$ cat src/rtl/sine_table_arbiter.sv
// rtl/sine_table_arbiter.sv - round-robin sharing of one half-sine ROM between N_CH requesters
//
// Ports:
//   clock      in   system clock, rising edge
//   reset      in   asynchronous, active-high
//   req_valid  in   per-channel request strobe
//   req_index  in   packed full-period indices, channel c at [c*IDX_W +: IDX_W]
//   req_ready  out  one-hot combinational grant
//   rom_en     out  registered ROM read enable
//   rom_addr   out  registered, folded ROM address
//   rom_data   in   ROM sample, valid the cycle after rom_en
//   rsp_valid  out  one-hot, one-cycle response pulse to the owning channel
//   rsp_data   out  sample accompanying rsp_valid, held otherwise
//   busy       out  an accepted request has not yet produced its response
module sine_table_arbiter #(
  parameter int N_CH       = 4,
  parameter int TABLE_SIZE = 32,
  parameter int ADDR_W     = 5,
  parameter int IDX_W      = 6,
  parameter int SINE_W     = 8
) (
  input  logic                  clock,
  input  logic                  reset,
  input  logic [N_CH-1:0]       req_valid,
  input  logic [N_CH*IDX_W-1:0] req_index,
  output logic [N_CH-1:0]       req_ready,
  output logic                  rom_en,
  output logic [ADDR_W-1:0]     rom_addr,
  input  logic [SINE_W-1:0]     rom_data,
  output logic [N_CH-1:0]       rsp_valid,
  output logic [SINE_W-1:0]     rsp_data,
  output logic                  busy
);

  localparam int CH_W = $clog2(N_CH);

  logic [CH_W-1:0]   last_grant;
  logic [CH_W-1:0]   grant_ch;
  logic              grant_any;
  logic [IDX_W-1:0]  grant_index;
  logic [ADDR_W-1:0] fold_addr;

  // Stage 1 valid is rom_en itself; its tag travels alongside the ROM read.
  logic [CH_W-1:0]   s1_tag;
  logic              s2_valid;
  logic [CH_W-1:0]   s2_tag;

  // Round-robin search starting just after the last accepted channel.
  always_comb begin
    req_ready = '0;
    grant_ch  = '0;
    grant_any = 1'b0;
    for (int i = 1; i <= N_CH; i++) begin
      if (!grant_any && req_valid[(int'(last_grant) + i) % N_CH]) begin
        grant_any = 1'b1;
        grant_ch  = CH_W'((int'(last_grant) + i) % N_CH);
      end
    end
    if (grant_any) begin
      req_ready[grant_ch] = 1'b1;
    end
  end

  assign grant_index = req_index[grant_ch*IDX_W +: IDX_W];

  // Second half of the period walks the half table backwards.
  always_comb begin
    if (int'(grant_index) < TABLE_SIZE) begin
      fold_addr = grant_index[ADDR_W-1:0];
    end else begin
      fold_addr = ADDR_W'(2*TABLE_SIZE - 1 - int'(grant_index));
    end
  end

  always_ff @(posedge clock or posedge reset) begin
    if (reset) begin
      last_grant <= CH_W'(N_CH - 1);
      rom_en     <= 1'b0;
      rom_addr   <= '0;
      s1_tag     <= '0;
      s2_valid   <= 1'b0;
      s2_tag     <= '0;
      rsp_valid  <= '0;
      rsp_data   <= '0;
    end else begin
      // Stage 1: issue the ROM read for this cycle's acceptance.
      rom_en <= grant_any;
      if (grant_any) begin
        last_grant <= grant_ch;
        rom_addr   <= fold_addr;
        s1_tag     <= grant_ch;
      end
      // Stage 2: the ROM is presenting data for the stage-1 read.
      s2_valid <= rom_en;
      s2_tag   <= s1_tag;
      // Output: capture the sample and route the pulse to its owner.
      rsp_valid <= '0;
      if (s2_valid) begin
        rsp_valid[s2_tag] <= 1'b1;
        rsp_data          <= rom_data;
      end
    end
  end

  assign busy = rom_en | s2_valid;

endmodule

$ cat config.mk
export PLATFORM = asap7
export DESIGN_NAME = sine_table_arbiter
export DESIGN_NICKNAME = d
export VERILOG_FILES = /design/src/rtl/sine_table_arbiter.sv
export SDC_FILE = /design/constraint.sdc
export NUM_CORES = 1
export LEC_CHECK = 0
export ABC_AREA = 1
export BUFFER_PORTS_ARGS = -buffer_cell BUFx2_ASAP7_75t_R
export CORE_MARGIN = 1
export CORE_UTILIZATION = 30
export CORNER = TC
export CTS_BUF_LIST = BUFx4_ASAP7_75t_R BUFx8_ASAP7_75t_R BUFx16f_ASAP7_75t_R
export DETAILED_ROUTE_END_ITERATION = 10
export GPL_TIMING_DRIVEN = 0
export HOLD_SLACK_MARGIN = 10.0
export SYNTH_ARGS = -nofsm -noshare
export SYNTH_HDL_FRONTEND = slang
export SYNTH_SLANG_ARGS = --single-unit
$ cat constraint.sdc
# times in ps, capacitances in fF
create_clock -name clock -period 360 [get_ports clock]
set_clock_uncertainty 20 [all_clocks]
set_input_delay 54 -clock clock [delete_from_list [all_inputs] [get_ports clock]]
set_output_delay 54 -clock clock [all_outputs]
set_load 2 [all_outputs]
$ cat asap7_excerpts/config.mk
# Some lines of asap7/config.mk
# A value set with ?= is a default, which the design's own settings replace.
export DONT_USE_CELLS          = *x1p*_ASAP7* *xp*_ASAP7*
export DONT_USE_CELLS          += SDF* ICG*
export MIN_ROUTING_LAYER       ?= M2
export MIN_CLK_ROUTING_LAYER   ?= M4
export MAX_ROUTING_LAYER       ?= M7
$ cat asap7_excerpts/tech.lef
# Some lines of asap7/lef/asap7_tech_1x_201209.lef
LAYER M1
  TYPE ROUTING ;
  DIRECTION VERTICAL ;
  PITCH 0.036 ;
  WIDTH 0.018 ;
END M1
LAYER M2
  TYPE ROUTING ;
  DIRECTION HORIZONTAL ;
  WIDTH 0.018 ;
  PITCH 0.045 0.036 ;
END M2
LAYER M3
  TYPE ROUTING ;
  DIRECTION VERTICAL ;
  PITCH 0.036 ;
  WIDTH 0.018 ;
END M3
LAYER M4
  TYPE ROUTING ;
  DIRECTION HORIZONTAL ;
  PITCH 0.048 ;
  WIDTH 0.024 ;
END M4
LAYER M5
  TYPE ROUTING ;
  DIRECTION VERTICAL ;
  PITCH 0.048 ;
  WIDTH 0.024 ;
END M5
LAYER M6
  TYPE ROUTING ;
  DIRECTION HORIZONTAL ;
  PITCH 0.064 ;
  WIDTH 0.032 ;
END M6
LAYER M7
  TYPE ROUTING ;
  DIRECTION VERTICAL ;
  PITCH 0.064 ;
  WIDTH 0.032 ;
  TYPE ROUTING ;
  DIRECTION VERTICAL ;
END M7
# Some lines of asap7/lef/asap7sc7p5t_28_R_1x_220121a.lef
SITE asap7sc7p5t
  CLASS CORE ;
  SIZE 0.054 BY 0.270 ;
END asap7sc7p5t
$ cat asap7_excerpts/setRC.tcl
# Some lines of asap7/setRC.tcl
# kohm/um and fF/um, for estimates until the routed wires are extracted.
set_layer_rc -layer M2 -resistance 4.62311E-02 -capacitance 1.84542E-01
set_layer_rc -layer M3 -resistance 3.63251E-02 -capacitance 1.53955E-01
set_layer_rc -layer M4 -resistance 2.03083E-02 -capacitance 1.89434E-01
set_layer_rc -layer M5 -resistance 1.93005E-02 -capacitance 1.71593E-01
set_layer_rc -layer M6 -resistance 1.18619E-02 -capacitance 1.76146E-01
set_layer_rc -layer M7 -resistance 1.25311E-02 -capacitance 1.47030E-01
set_wire_rc -signal -resistance 3.23151E-02 -capacitance 1.73323E-01
set_wire_rc -clock -resistance 5.13971E-02 -capacitance 1.44549E-01
$ cat asap7_excerpts/cells.lib
/* An excerpt, not the whole library; the values are those that the flow read. Cells: for some kinds
   of gate, the type with the most instances after synthesis (run 1). Some cells of the worst setup
   path after layout (run 1) are included. Delay tables are given for some arcs of that path, cut to
   the rows and columns near its slews and loads. Where several tables fit an arc's edges, the
   slowest sets its delay; tables that set no delay on this path are left out. All files have the
   units and conditions of the first. Everything else is left out. */
/* asap7/lib/NLDM/asap7sc7p5t_INVBUF_RVT_TT_nldm_220122.lib.gz */
library (asap7sc7p5t_INVBUF_RVT_TT_nldm_211120) {
  delay_model : table_lookup;
  capacitive_load_unit (1,ff);
  leakage_power_unit : "1pW";
  time_unit : "1ps";
  voltage_unit : "1V";
  nom_temperature : 25;
  nom_voltage : 0.7;
  operating_conditions (PVT_0P7V_25C) {
    process : 1;
    temperature : 25;
    voltage : 0.7;
  }
  lu_table_template (delay_template_7x7_x1) {
    variable_1 : input_net_transition;
    variable_2 : total_output_net_capacitance;
  }
  cell (BUFx12f_ASAP7_75t_R) {
    area : 0.26244;
    pin (Y) {
      direction : output;
      function : "A";
      timing () {
        related_pin : "A";
        timing_sense : positive_unate;
        timing_type : combinational;
        cell_fall (delay_template_7x7_x1) {
          index_1 ("10, 20");
          index_2 ("11.52, 23.04");
          values ( \
            "20.4883, 24.4453", \
            "23.9807, 27.9103" \
          );
        }
      }
    }
    pin (A) {
      direction : input;
      capacitance : 2.34288;
      rise_capacitance : 2.34288;
      fall_capacitance : 2.34141;
    }
  }
  cell (INVx1_ASAP7_75t_R) {
    area : 0.04374;
    leakage_power () {
      value : 51.1588;
    }
    pin (Y) {
      direction : output;
      function : "!A";
    }
    pin (A) {
      direction : input;
      capacitance : 0.619928;
      rise_capacitance : 0.619928;
      fall_capacitance : 0.619647;
    }
  }
}
/* asap7/lib/NLDM/asap7sc7p5t_OA_RVT_TT_nldm_211120.lib.gz */
library (asap7sc7p5t_OA_RVT_TT_nldm_211120) {
  lu_table_template (delay_template_7x7_x1) {
    variable_1 : input_net_transition;
    variable_2 : total_output_net_capacitance;
  }
  cell (OAI21x1_ASAP7_75t_R) {
    area : 0.11664;
    leakage_power () {
      value : 140.085;
    }
    pin (Y) {
      direction : output;
      function : "(!A1 * !A2) + (!B)";
      timing () {
        related_pin : "B";
        timing_sense : negative_unate;
        timing_type : combinational;
        when : "(!A1 * A2)";
        cell_fall (delay_template_7x7_x1) {
          index_1 ("10, 20, 40");
          index_2 ("1.44, 2.88, 5.76");
          values ( \
            "11.8825, 16.1018, 24.424", \
            "15.0063, 19.373, 27.5656", \
            "19.4435, 25.0625, 34.3845" \
          );
        }
      }
    }
    pin (A1) {
      direction : input;
      capacitance : 1.1124;
      rise_capacitance : 1.1124;
      fall_capacitance : 1.09705;
    }
    pin (A2) {
      direction : input;
      capacitance : 0.952497;
      rise_capacitance : 0.952497;
      fall_capacitance : 0.952422;
    }
    pin (B) {
      direction : input;
      capacitance : 1.25069;
      rise_capacitance : 1.24855;
      fall_capacitance : 1.25069;
    }
  }
}
/* asap7/lib/NLDM/asap7sc7p5t_SEQ_RVT_TT_nldm_220123.lib */
library (asap7sc7p5t_SEQ_RVT_TT_nldm_220123) {
  lu_table_template (delay_template_7x7) {
    variable_1 : input_net_transition;
    variable_2 : total_output_net_capacitance;
  }
  cell (DFFASRHQNx1_ASAP7_75t_R) {
    area : 0.37908;
    pin (QN) {
      direction : output;
      function : "IQN";
      timing () {
        related_pin : "CLK";
        timing_sense : non_unate;
        timing_type : rising_edge;
        cell_fall (delay_template_7x7) {
          index_1 ("20, 40");
          index_2 ("0.72, 1.44");
          values ( \
            "57.3852, 63.2169", \
            "63.0432, 68.8819" \
          );
        }
      }
    }
    pin (CLK) {
      direction : input;
      capacitance : 0.462899;
      rise_capacitance : 0.462899;
      fall_capacitance : 0.461096;
    }
    pin (D) {
      direction : input;
      capacitance : 0.561679;
      rise_capacitance : 0.561679;
      fall_capacitance : 0.558755;
    }
    pin (RESETN) {
      direction : input;
      capacitance : 0.73979;
      rise_capacitance : 0.73979;
      fall_capacitance : 0.737324;
    }
    pin (SETN) {
      direction : input;
      capacitance : 1.07945;
      rise_capacitance : 1.07724;
      fall_capacitance : 1.07945;
    }
    ff (IQN,IQNN) {
      clear : "!SETN";
      clocked_on : "CLK";
      next_state : "!D";
      preset : "!RESETN";
    }
  }
}
/* asap7/lib/NLDM/asap7sc7p5t_SIMPLE_RVT_TT_nldm_211120.lib.gz */
library (asap7sc7p5t_SIMPLE_RVT_TT_nldm_211120) {
  lu_table_template (delay_template_7x7_x1) {
    variable_1 : input_net_transition;
    variable_2 : total_output_net_capacitance;
  }
  cell (AND2x2_ASAP7_75t_R) {
    area : 0.08748;
    pin (Y) {
      direction : output;
      function : "(A * B)";
      timing () {
        related_pin : "B";
        timing_sense : positive_unate;
        timing_type : combinational;
        cell_rise (delay_template_7x7_x1) {
          index_1 ("10, 20");
          index_2 ("1.44, 2.88, 5.76");
          values ( \
            "21.042, 24.6474, 30.9179", \
            "24.0901, 27.6689, 33.958" \
          );
        }
      }
    }
    pin (A) {
      direction : input;
      capacitance : 0.483326;
      rise_capacitance : 0.483326;
      fall_capacitance : 0.470103;
    }
    pin (B) {
      direction : input;
      capacitance : 0.526322;
      rise_capacitance : 0.526025;
      fall_capacitance : 0.526322;
    }
  }
  cell (NOR2x1_ASAP7_75t_R) {
    area : 0.08748;
    leakage_power () {
      value : 82.0628;
    }
    pin (Y) {
      direction : output;
      function : "(!A * !B)";
    }
    pin (A) {
      direction : input;
      capacitance : 1.00136;
      rise_capacitance : 0.963743;
      fall_capacitance : 1.00136;
    }
    pin (B) {
      direction : input;
      capacitance : 1.01718;
      rise_capacitance : 1.01718;
      fall_capacitance : 1.01471;
    }
  }
  cell (NOR2x2_ASAP7_75t_R) {
    area : 0.1458;
    pin (Y) {
      direction : output;
      function : "(!A * !B)";
      timing () {
        related_pin : "A";
        timing_sense : negative_unate;
        timing_type : combinational;
        cell_rise (delay_template_7x7_x1) {
          index_1 ("20, 40");
          index_2 ("1.44, 2.88, 5.76");
          values ( \
            "13.3093, 16.5588, 22.3175", \
            "16.4824, 20.3832, 27.1956" \
          );
        }
      }
    }
    pin (A) {
      direction : input;
      capacitance : 1.93079;
      rise_capacitance : 1.86264;
      fall_capacitance : 1.93079;
    }
    pin (B) {
      direction : input;
      capacitance : 2.05083;
      rise_capacitance : 2.05083;
      fall_capacitance : 2.04352;
    }
  }
  cell (OR3x1_ASAP7_75t_R) {
    area : 0.08748;
    pin (Y) {
      direction : output;
      function : "(A) + (B) + (C)";
      timing () {
        related_pin : "B";
        timing_sense : positive_unate;
        timing_type : combinational;
        cell_fall (delay_template_7x7_x1) {
          index_1 ("10, 20, 40");
          index_2 ("1.44, 2.88, 5.76");
          values ( \
            "32.1562, 38.094, 48.3869", \
            "34.5532, 40.4876, 50.7821", \
            "39.0772, 45.0603, 55.3883" \
          );
        }
      }
    }
    pin (A) {
      direction : input;
      capacitance : 0.591509;
      rise_capacitance : 0.591509;
      fall_capacitance : 0.589412;
    }
    pin (B) {
      direction : input;
      capacitance : 0.553062;
      rise_capacitance : 0.541743;
      fall_capacitance : 0.553062;
    }
    pin (C) {
      direction : input;
      capacitance : 0.553348;
      rise_capacitance : 0.540973;
      fall_capacitance : 0.553348;
    }
  }
}
== The excerpt's cells in the synthesized netlist (run 1) ==
Cells by type
  INVx1: count 37, area of all instances 1.618 um^2
  OAI21x1: count 27, area of all instances 3.149 um^2
  NOR2x1: count 26, area of all instances 2.274 um^2
  DFFASRHQNx1: count 25, area of all instances 9.477 um^2
  NOR2x2: count 9, area of all instances 1.312 um^2
  AND2x2: count 5, area of all instances 0.437 um^2
  BUFx12f: count 2, area of all instances 0.525 um^2
  OR3x1: count 1, area of all instances 0.087 um^2
  other types (16): count 89, area of all instances 9.623 um^2
  all cells: count 221, area of all instances 28.504 um^2

== Worst setup path after layout (run 1), arc by arc ==
Loads are pin plus wire capacitance. Wire resistance can move a delay away from a plain table lookup.
Launch
  kind: register to output
  clock arrival at the launching flip-flop: 53.8 ps
Arcs
  DFFASRHQNx1: pins CLK -> QN, transitions rise -> fall, wire delay to the input 0.0 ps, slew at the input 26.3 ps, fanout 1, load capacitance 1.24 fF, arc delay 63.3 ps
  BUFx12: pins A -> Y, transitions fall -> fall, wire delay to the input 0.1 ps, slew at the input 25.7 ps, fanout 6, load capacitance 12.31 fF, arc delay 33.1 ps
  BUFx12f: pins A -> Y, transitions fall -> fall, wire delay to the input 3.3 ps, slew at the input 19.8 ps, fanout 7, load capacitance 12.16 fF, arc delay 23.8 ps
  NAND2x2: pins A -> Y, transitions fall -> rise, wire delay to the input 1.0 ps, slew at the input 13.4 ps, fanout 1, load capacitance 1.28 fF, arc delay 12.9 ps
  OAI21x1: pins B -> Y, transitions rise -> fall, wire delay to the input 0.1 ps, slew at the input 13.4 ps, fanout 2, load capacitance 2.88 fF, arc delay 17.1 ps
  NOR2x2: pins A -> Y, transitions fall -> rise, wire delay to the input 0.3 ps, slew at the input 25.8 ps, fanout 2, load capacitance 3.52 fF, arc delay 18.8 ps
  NAND2x1: pins B -> Y, transitions rise -> fall, wire delay to the input 0.6 ps, slew at the input 22.7 ps, fanout 2, load capacitance 1.35 fF, arc delay 13.2 ps
  OR3x1: pins B -> Y, transitions fall -> fall, wire delay to the input 0.1 ps, slew at the input 15.2 ps, fanout 1, load capacitance 2.04 fF, arc delay 35.7 ps
  NAND2x2: pins A -> Y, transitions fall -> rise, wire delay to the input 0.3 ps, slew at the input 21.5 ps, fanout 3, load capacitance 4.51 fF, arc delay 22.3 ps
  BUFx6f: pins A -> Y, transitions rise -> rise, wire delay to the input 0.3 ps, slew at the input 28.5 ps, fanout 4, load capacitance 4.07 fF, arc delay 22.6 ps
  AND2x2: pins B -> Y, transitions rise -> rise, wire delay to the input 0.7 ps, slew at the input 11.4 ps, fanout 1, load capacitance 1.28 fF, arc delay 21.0 ps
  BUFx6f: pins A -> Y, transitions rise -> rise, wire delay to the input 0.1 ps, slew at the input 11.0 ps, fanout 1, load capacitance 2.18 fF, arc delay 16.1 ps
End of the path
  data arrival time: 360.9 ps
  data required time: 286.0 ps
  setup slack: -74.9 ps

==> flow_metrics.tcl, run 1 <==
set metrics [dict create \
    ys_seq_area_frac 0.332 \
    syn_avg_cell_area_sq_um 0.129 \
    gp_congestion 0.505 \
    die_w_um 11.7 \
    drt_pass1_iterations 2 \
    synth.area.top_cells "DFFASRHQNx1, OAI21x1, NOR2x1" \
    cts_root_buf "BUFx4" \
    clockBufferDepth 2 \
    fin_crit_ps 435 \
    nets 380 \
    cts_max_level 1 \
    ys_types 24 \
    cpPeakStageDelay_ps 63 \
    wl_m2_um 200 \
    violations "negative setup slack" \
    synth_area_sq_um 28.5 \
    finalCritPeriodShare 1.21 \
    critical_path_class "reg2out" \
    drive_gt1_frac 0.408 \
    setup_ws_ps -74.9 \
    wl_m4_um 59 \
    setup_violations 9 \
    cts_tree "built" \
    tightest_slew_ps 212 \
    drt_wl_total_um 566 \
    cp.required_ps 286 \
    antennaDiodeCount 0 \
    route.detailed.drc 0 \
    synthToLayoutAreaGrowth_pct 40.3 \
    fin_tns_setup_ps -553 \
    drtIter0Drc 35 \
    num-fill-cells 488 \
    yosys_warnings 1 \
    path_delay_family "simple AND/OR/NAND/NOR gates" \
    grt_max_degree 26 \
    dr_total_vias 2139 \
    slew_headroom 0.336 \
    synth_top_area_share 0.332 \
    cp_max_fo 7 \
    grt.total_usage 0.0512 \
    clk_latency_ps 54 \
    vias_per_cell 5.20 \
    pre_cts_ws_ps -57.7 \
    initial_core_util 0.310 \
    timing.critical_path.from_type "flip-flop" \
    place_area_sq_um 36.0 \
    numClockSinks 25 \
    synthTopCellsByCount "INVx1, OAI21x1, NOR2x1" \
    hold_viol_final 0 \
    wl_m3_um 275 \
    hpwl_um 445 \
    core_area_sq_um 91.9 \
    port_buffers 60 \
    synth_most_common_cell "INVx1" \
    slowest_stage "DFFASRHQNx1" \
    cp.buffers_inverters 4 \
    die_area_sq_um 138 \
    wl_per_cell_um 1.38 \
    rsz0062_at_grt "true" \
    ant_nets 0 \
    ys_async_sr_fraction 1.00 \
    final_area_sq_um 40.0 \
    cts.clk_slew.worst_paths_ps 26 \
    fmax_mhz 2300 \
    max-cap-violations 0 \
    grt_pass1_vias 2134 \
    critPathCaptureType "output pin" \
    tritoncts.num_buffers 3 \
    synth_seq_cells 25 \
    rows 35 \
    status "complete, but fails checks" \
    pin_count 61 \
    die_h_um 11.7 \
    synth-main-ff-cell "DFFASRHQNx1" \
    path_cells "BUFx12 > BUFx12f > NAND2x2 > OAI21x1 > NOR2x2 > NAND2x1 > OR3x1 > NAND2x2 > BUFx6f > AND2x2 > BUFx6f" \
    post-synth-top-area-cell "DFFASRHQNx1" \
    hold_class "in2reg" \
    slew_viol_final 0 \
    critPathArrivalTime_ps 361 \
    overflow 0 \
    synthCells 221 \
    grt_pass1_wl_um 935 \
]
worst register-to-register path, stage delays in order, from the launching register on:
cell         delay (ps)
DFFASRHQNx1          62
BUFx12               30
BUFx12f              23
XOR2x1               29
OAI21x1              21
NAND3x1              31
NOR2x2               20
OAI21x1              20
BUFx6f               22
BUFx3                30
NAND2x1              16
AOI21x1              15
NOR2x1               15
XOR2x1               27
OAI21x1              14
cells in the final DEF (no fill, tap or decap), types with 12 or more instances in the layout:
cell type    Yosys  routed
BUFx2            5      67
INVx1           37      36
OAI21x1         27      27
BUFx3            1      25
DFFASRHQNx1     25      25
TIEHIx1          1      25
NOR2x1          26      23
NAND2x1         23      22
AOI21x1         19      19
NOR2x2           9      12
AO21x1          12      12
logic make-up after synthesis:
kind of cell    Yosys count  share of synthesized area
flops                    25                      0.332
xor+xnor                  7                     0.0425
buf+inv                  49                      0.103
other cells               1                    0.00153
compound gates           59                      0.229
simple gates             80                      0.292
what timing repair did:
| item | CTS | global route |
|---|---|---|
| endpoints found under the setup margin | 9 | 11 |
| resized for setup | 13 | 9 |
| endpoints found under the hold margin | 8 | 0 |
| hold buffers | 8 | 0 |
| setup buffers | 11 | 14 |
| pin swaps | 2 | 18 |
path summary, 6_finish.rpt:
path / from / to / slack, ps / depth (start not counted)
setup / recovery: last_grant[0] / req_ready[3] / -75 / 11
hold / removal: rom_data[3] / rsp_data[3] / 14 / 3
setup reg to reg: last_grant[0] / rom_addr[2] / -55 / 14
hold reg to reg: s1_tag[0] / s2_tag[0] / 29 / 1
max in group asynchronous: reset / last_grant[1] / 206 / 2
min in group asynchronous: reset / rsp_data[0] / 28 / 2
state kept, by name (all words and copies together) (netlist names):
signal and flops:
rom_addr 5, last_grant 2, s1_tag 2, s2_tag 2, rsp_valid 4, rom_en 1, s2_valid 1, rsp_data 8
metrics by stage:
step	hold WS [ps]	std cells	utilization
floorplan	28.7	245	-
global placement	29.9	375	0.392
detailed placement	30.1	375	0.392
CTS	12.8	398	0.418
global route	13.0	411	0.435
finish	14.2	411	0.435
per-layer routing:
layer  share of wire  global-route usage  vias to the layer above
M7                 0                   0                        -
M6                 0                   0                        0
M5             0.053              0.0221                        0
M4              0.10              0.0134                       37
M3              0.49               0.105                      111
M2              0.35               0.109                     1104
M1                 -                   -                      887
final cells by class:
| class | count | area (sq um) | share of cell area |
|---|---|---|---|
| Buffer | 9 | 1.18 | 0.0295 |
| Tie cell | 25 | 1.09 | 0.0273 |
| Sequential cell | 25 | 9.48 | 0.237 |
| Tap cell | 70 | 2.04 | 0.0510 |
| Clock buffer | 3 | 0.306 | 0.00766 |
| Timing Repair Buffer | 92 | 7.61 | 0.190 |
| Clock inverter | 1 | 0.0583 | 0.00146 |
| Multi-Input combinational cell | 146 | 16.3 | 0.409 |
| Inverter | 40 | 1.88 | 0.0470 |
Power of run 1 is not shown: default switching activity piles up to over one toggle a cycle in this logic, so the estimate is an artifact.
==> run 2: changes to the inputs <==
CORE_MARGIN = default   (was 1)
CTS_BUF_LIST = BUFx8_ASAP7_75t_R   (was BUFx4_ASAP7_75t_R BUFx8_ASAP7_75t_R BUFx16f_ASAP7_75t_R)
==> flow_metrics.tcl, run 2 (synthesis gave the netlist of run 1 again) <==
set metrics [dict create \
    status "complete, but fails checks" \
    violations "negative setup slack" \
    hpwl_um 445 \
    vias_per_cell 5.16 \
    cp.required_ps 286 \
    final_common_cell "BUFx2" \
    die_h_um 11.7 \
    final_area_sq_um 40.1 \
    rows 35 \
    path_delay_family "simple AND/OR/NAND/NOR gates" \
    ant_nets 0 \
    drt_pass1_iterations 3 \
    overflow 0 \
    hold_viol_final 0 \
    cpPeakStageDelay_ps 61 \
    cts.clk_slew.worst_paths_ps 18 \
    worstRegToRegCells 15 \
    cts_max_level 1 \
    num-fill-cells 489 \
    pre_cts_ws_ps -57.7 \
    dr_total_vias 2117 \
    antennaDiodeCount 0 \
    critPathCaptureType "output pin" \
    cp-startpoint "last_grant[0]" \
    pin_count 61 \
    grt_pass1_wl_um 946 \
    clockBufferDepth 2 \
    rsz0062_at_grt "true" \
    largest-register "rsp_data" \
    critical_path_class "reg2out" \
    drive_gt1_frac 0.412 \
    place_area_sq_um 36.0 \
    setup_ws_ps -62.6 \
    port_buffers 60 \
    final_cell_mix "BUFx2, INVx1, OAI21x1, DFFASRHQNx1, TIEHIx1" \
    tightest_slew_ps 212 \
    grt.total_usage 0.0516 \
    die_area_sq_um 138 \
    setup_violations 9 \
    numClockSinks 25 \
    r2r_end "rom_addr[3]" \
    reg_top3 "rsp_data (8), rom_addr (5), rsp_valid (4)" \
    core_area_sq_um 91.9 \
    fin_crit_ps 423 \
    finalCritPeriodShare 1.17 \
    critPathArrivalTime_ps 349 \
    drtIter0Drc 18 \
    synthToLayoutAreaGrowth_pct 40.7 \
    slew_headroom 0.338 \
    largest_reg_flops 8 \
    critical_path_cell_count 11 \
    path_cells "BUFx12 > BUFx12f > NAND2x2 > OAI21x1 > NOR2x2 > NAND2x1 > OR3x1 > NAND2x2 > BUFx6f > AND2x2 > BUFx6f" \
    grt_pass1_vias 2156 \
    slew_viol_final 0 \
    cts_root_buf "BUFx8" \
    reg2reg_from "last_grant[0]" \
    endpoint "req_ready[2]" \
    initial_core_util 0.310 \
    ff2ff_setup_slack_ps -43 \
    fmax_mhz 2370 \
    die_w_um 11.7 \
    slowest_stage "DFFASRHQNx1" \
    hold_class "in2reg" \
    grt_max_degree 26 \
    cp_max_fo 8 \
    drt_wl_total_um 572 \
    route.detailed.drc 0 \
    cts_tree "built" \
    timing.critical_path.from_type "flip-flop" \
    tritoncts.num_buffers 3 \
    wl_per_cell_um 1.40 \
    clk_latency_ps 46 \
    nets 379 \
    cp.buffers_inverters 4 \
    fin_util 0.437 \
    gp_congestion 0.505 \
    max-cap-violations 0 \
]
run 2: cell types whose count changed in the layout (fill, tap and decap cells not counted), sizes merged:
cell	change
BUF	-2
NOR2	+1
run 2: worst min-delay path by stage:
stage / slack [ps] / end / start / depth (start not counted)
6_report: 25 / rsp_data[3] / rom_data[3] / 3
5_1_grt: 25 / rsp_data[3] / rom_data[3] / 3
4_1_cts: 24 / rsp_data[3] / rom_data[3] / 3
3_5_place_dp: 30 / s2_tag[0] / s1_tag[0] / 1
3_3_place_gp: 30 / s2_tag[0] / s1_tag[0] / 1
2_1_floorplan: 29 / s2_tag[0] / s1_tag[0] / 1
run 2: metrics by stage:
step | std cells | setup TNS, ps | hold WS, ps
global route | 410 | -608 | 24.9
detailed placement | 375 | -401 | 30.1
CTS | 404 | -408 | 24.1
floorplan | 245 | -143 | 28.7
global placement | 375 | -410 | 29.9
finish | 410 | -449 | 25.0
run 2: worst reg2reg max path: stages, from the launching register on:
cell	delay (ps)
DFFASRHQNx1	61
BUFx12	33
BUFx12f	26
BUFx4f	21
OAI21x1	17
NOR2x2	18
NOR2x2	20
NOR2x2	14
OAI21x1	20
BUFx6f	23
BUFx4f	27
NAND2x1	15
AOI21x1	14
NOR2x1	14
XOR2x1	27
OAI21x1	14
run 2: layout make-up:
type | instances | area, sq um | share of cell area
Buffer | 9 | 1.18 | 0.0295
Clock buffer | 3 | 0.525 | 0.0131
Tap cell | 70 | 2.04 | 0.0509
Multi-Input combinational cell | 147 | 16.6 | 0.414
Clock inverter | 1 | 0.0583 | 0.00145
Inverter | 40 | 1.88 | 0.0469
Timing Repair Buffer | 90 | 7.23 | 0.180
Tie cell | 25 | 1.09 | 0.0273
Sequential cell | 25 | 9.48 | 0.236
run 2: layer usage:
metal / wire length (um) / share of wire / track usage
M6: 0 / 0 / 0
M2: 203 / 0.35 / 0.108
M5: 29 / 0.051 / 0.0209
M7: 0 / 0 / 0
M4: 55 / 0.096 / 0.0137
M3: 284 / 0.50 / 0.109
run 2: timing repair:
action	4_1_cts	5_1_grt
resized for setup	19	11
cloned	0	1
setup endpoints to repair	9	9
hold endpoints to repair	8	0
pin swaps	20	17
hold buffers	8	0
setup buffers	17	7
Power of run 2 is left out for the same reason.
==> run 3: changes to the inputs <==
ABC_AREA = default   (was 1)
HOLD_SLACK_MARGIN = 12.0   (was 10.0)
==> flow_metrics.tcl, run 3 <==
set metrics [dict create \
    hold_class "in2reg" \
    gp_congestion 0.483 \
    synth-main-ff-cell "DFFASRHQNx1" \
    port_buffers 60 \
    antennaDiodeCount 0 \
    drive_gt1_frac 0.510 \
    p_per_area_nw_per_um2 8810 \
    fin_hold_ws_ps 23.5 \
    hold_viol_final 0 \
    tritoncts.num_buffers 3 \
    vias_per_cell 5.43 \
    p_comb_frac 0.500 \
    timing.critical_path.from_type "flip-flop" \
    fin_total_pwr_uw 311 \
    p_leak_uw 0.0257 \
    peakVddDrop_mv 2.08 \
    rows 34 \
    dr_total_vias 1966 \
    fin_util 0.416 \
    pin_count 61 \
    post-synth-top-area-cell "DFFASRHQNx1" \
    slew_viol_final 0 \
    drt_pass1_iterations 4 \
    drtIter0Drc 52 \
    ys_seq_area_frac 0.365 \
    hpwl_um 433 \
    numClockSinks 25 \
    cp.required_ps 286 \
    cts_root_buf "BUFx8" \
    pwr-share-clk 0.181 \
    synthTopCellsByCount "INVx1, DFFASRHQNx1, AO21x1" \
    finalCritPeriodShare 0.979 \
    fin_cells 362 \
    ant_nets 0 \
    grt_max_degree 26 \
    max-cap-violations 0 \
    tightest_slew_ps 214 \
    ys_async_sr_fraction 1.00 \
    cp_max_fo 9 \
    synth_seq_cells 25 \
    core_area_sq_um 84.8 \
    initial_core_util 0.307 \
    wl_per_cell_um 1.44 \
    overflow 0 \
    status "completed" \
    route.detailed.drc 0 \
    clockBufferDepth 2 \
    yosys_warnings 1 \
    cts.clk_slew.worst_paths_ps 18 \
    synth_area_sq_um 26.0 \
    p_sw_uw 108 \
    grt_pass1_wl_um 861 \
    largest_reg_flops 8 \
    die_h_um 11.3 \
    place_inst 345 \
    drt_wl_total_um 520 \
    p_sw_frac 0.349 \
    synth_most_common_cell "INVx1" \
    final_cell_mix "BUFx2, INVx1, DFFASRHQNx1, TIEHIx1, AO21x1" \
    critPathArrivalTime_ps 278 \
    critPathCaptureType "output pin" \
    wl_m4_um 51 \
    nets 333 \
    fin_crit_ps 352 \
    grt_pass1_vias 2000 \
    syn_avg_cell_area_sq_um 0.135 \
    cts_tree "built" \
    power.internal_uw 202 \
    synth_top_area_share 0.365 \
    die_area_sq_um 128 \
    seqPwrFrac 0.319 \
    fin_tns_setup_ps 0 \
    cts_max_level 1 \
    critical_path_class "reg2out" \
    setup_violations 0 \
    die_w_um 11.3 \
    largest-register "rsp_data" \
    rsz0062_at_grt "true" \
    clk_latency_ps 46 \
    synth.area.top_cells "DFFASRHQNx1, AO21x1, XOR2x2" \
    reg_top3 "rsp_data (8), rom_addr (5), rsp_valid (4)" \
    grt.total_usage 0.0521 \
    fmax_mhz 2840 \
    wl_m2_um 193 \
    final_common_cell "BUFx2" \
    wl_m3_um 246 \
    synthToLayoutAreaGrowth_pct 35.6 \
    ys_types 33 \
    slew_headroom 0.330 \
    synthCells 193 \
]
-- run 3: timing repair --
item | in CTS | in global routing
cloned | 0 | 0
endpoints found under the setup margin | 3 | 2
hold buffers | 8 | 0
resized for setup | 3 | 2
setup buffers | 5 | 1
pin swaps | 1 | 0
hold endpoints to repair | 8 | 0
-- run 3: per-layer routing --
| layer | vias up | part of all wire | GRT usage |
|---|---|---|---|
| M1 | 816 | - | - |
| M2 | 1031 | 0.37 | 0.111 |
| M4 | 26 | 0.098 | 0.0193 |
| M5 | 0 | 0.056 | 0.0223 |
| M6 | 0 | 0 | 0 |
| M3 | 93 | 0.47 | 0.104 |
| M7 | - | 0 | 0 |
-- run 3: per-stage QoR --
| stage | worst slack, ps | cell area (sq um) |
|---|---|---|
| 6_report | 7.66 | 35.3 |
| 4_1_cts | 1.85 | 35.1 |
| 2_1_floorplan | 45.4 | 27.0 |
| 3_3_place_gp | 11.4 | 33.4 |
| 3_5_place_dp | 10.5 | 33.4 |
| 5_1_grt | -0.276 | 35.3 |
-- run 3: final timing paths --
kind / from / end / slack [ps] / depth (start not counted)
hold / removal: rom_data[3] / rsp_data[3] / 24 / 3
min in group asynchronous: reset / rom_addr[4] / 35 / 2
setup / recovery: last_grant[1] / req_ready[1] / 8 / 8
max in group asynchronous: reset / last_grant[1] / 196 / 2
setup reg to reg: last_grant[1] / rom_addr[4] / 18 / 9
hold reg to reg: s1_tag[0] / s2_tag[0] / 31 / 1
-- run 3: final cells by class --
cell class,count,area [sq um]
timing repair buffer,74,5.54
fill,466,49.5
multi-input combinational,122,13.7
buffer,11,1.39
tap,68,1.98
clock inverter,1,0.0875
sequential,25,9.48
inverter,33,1.50
clock buffer,3,0.525
tie,25,1.09
-- run 3: power by group through the flow --
stage	Combinational (uW)	Clock [uW]	Sequential (uW)
after detailed placement	148	0	101
final	155	56.3	99.0
after floorplan	113	0	100
after CTS	155	57.4	99.1
after global routing	164	59.6	99.9
after global placement	147	0	101
-- run 3: logic make-up after synthesis --
logic type / synth area share
AO/OA/AOI/OAI: 0.260
AND/OR/NAND/NOR: 0.202
buffers and inverters: 0.110
flip-flops: 0.365
XOR/XNOR: 0.0617
other: 0.00168
-- run 3: worst max-delay path, cell delays in order (launching register included) --
cell         delay (ps)
DFFASRHQNx1          61
BUFx6f               25
NAND2x1              13
OA21x2               24
BUFx6f               20
OA21x2               28
NAND2x2              15
AND2x2               23
BUFx2                21
Power figures use the tool's default switching activity.
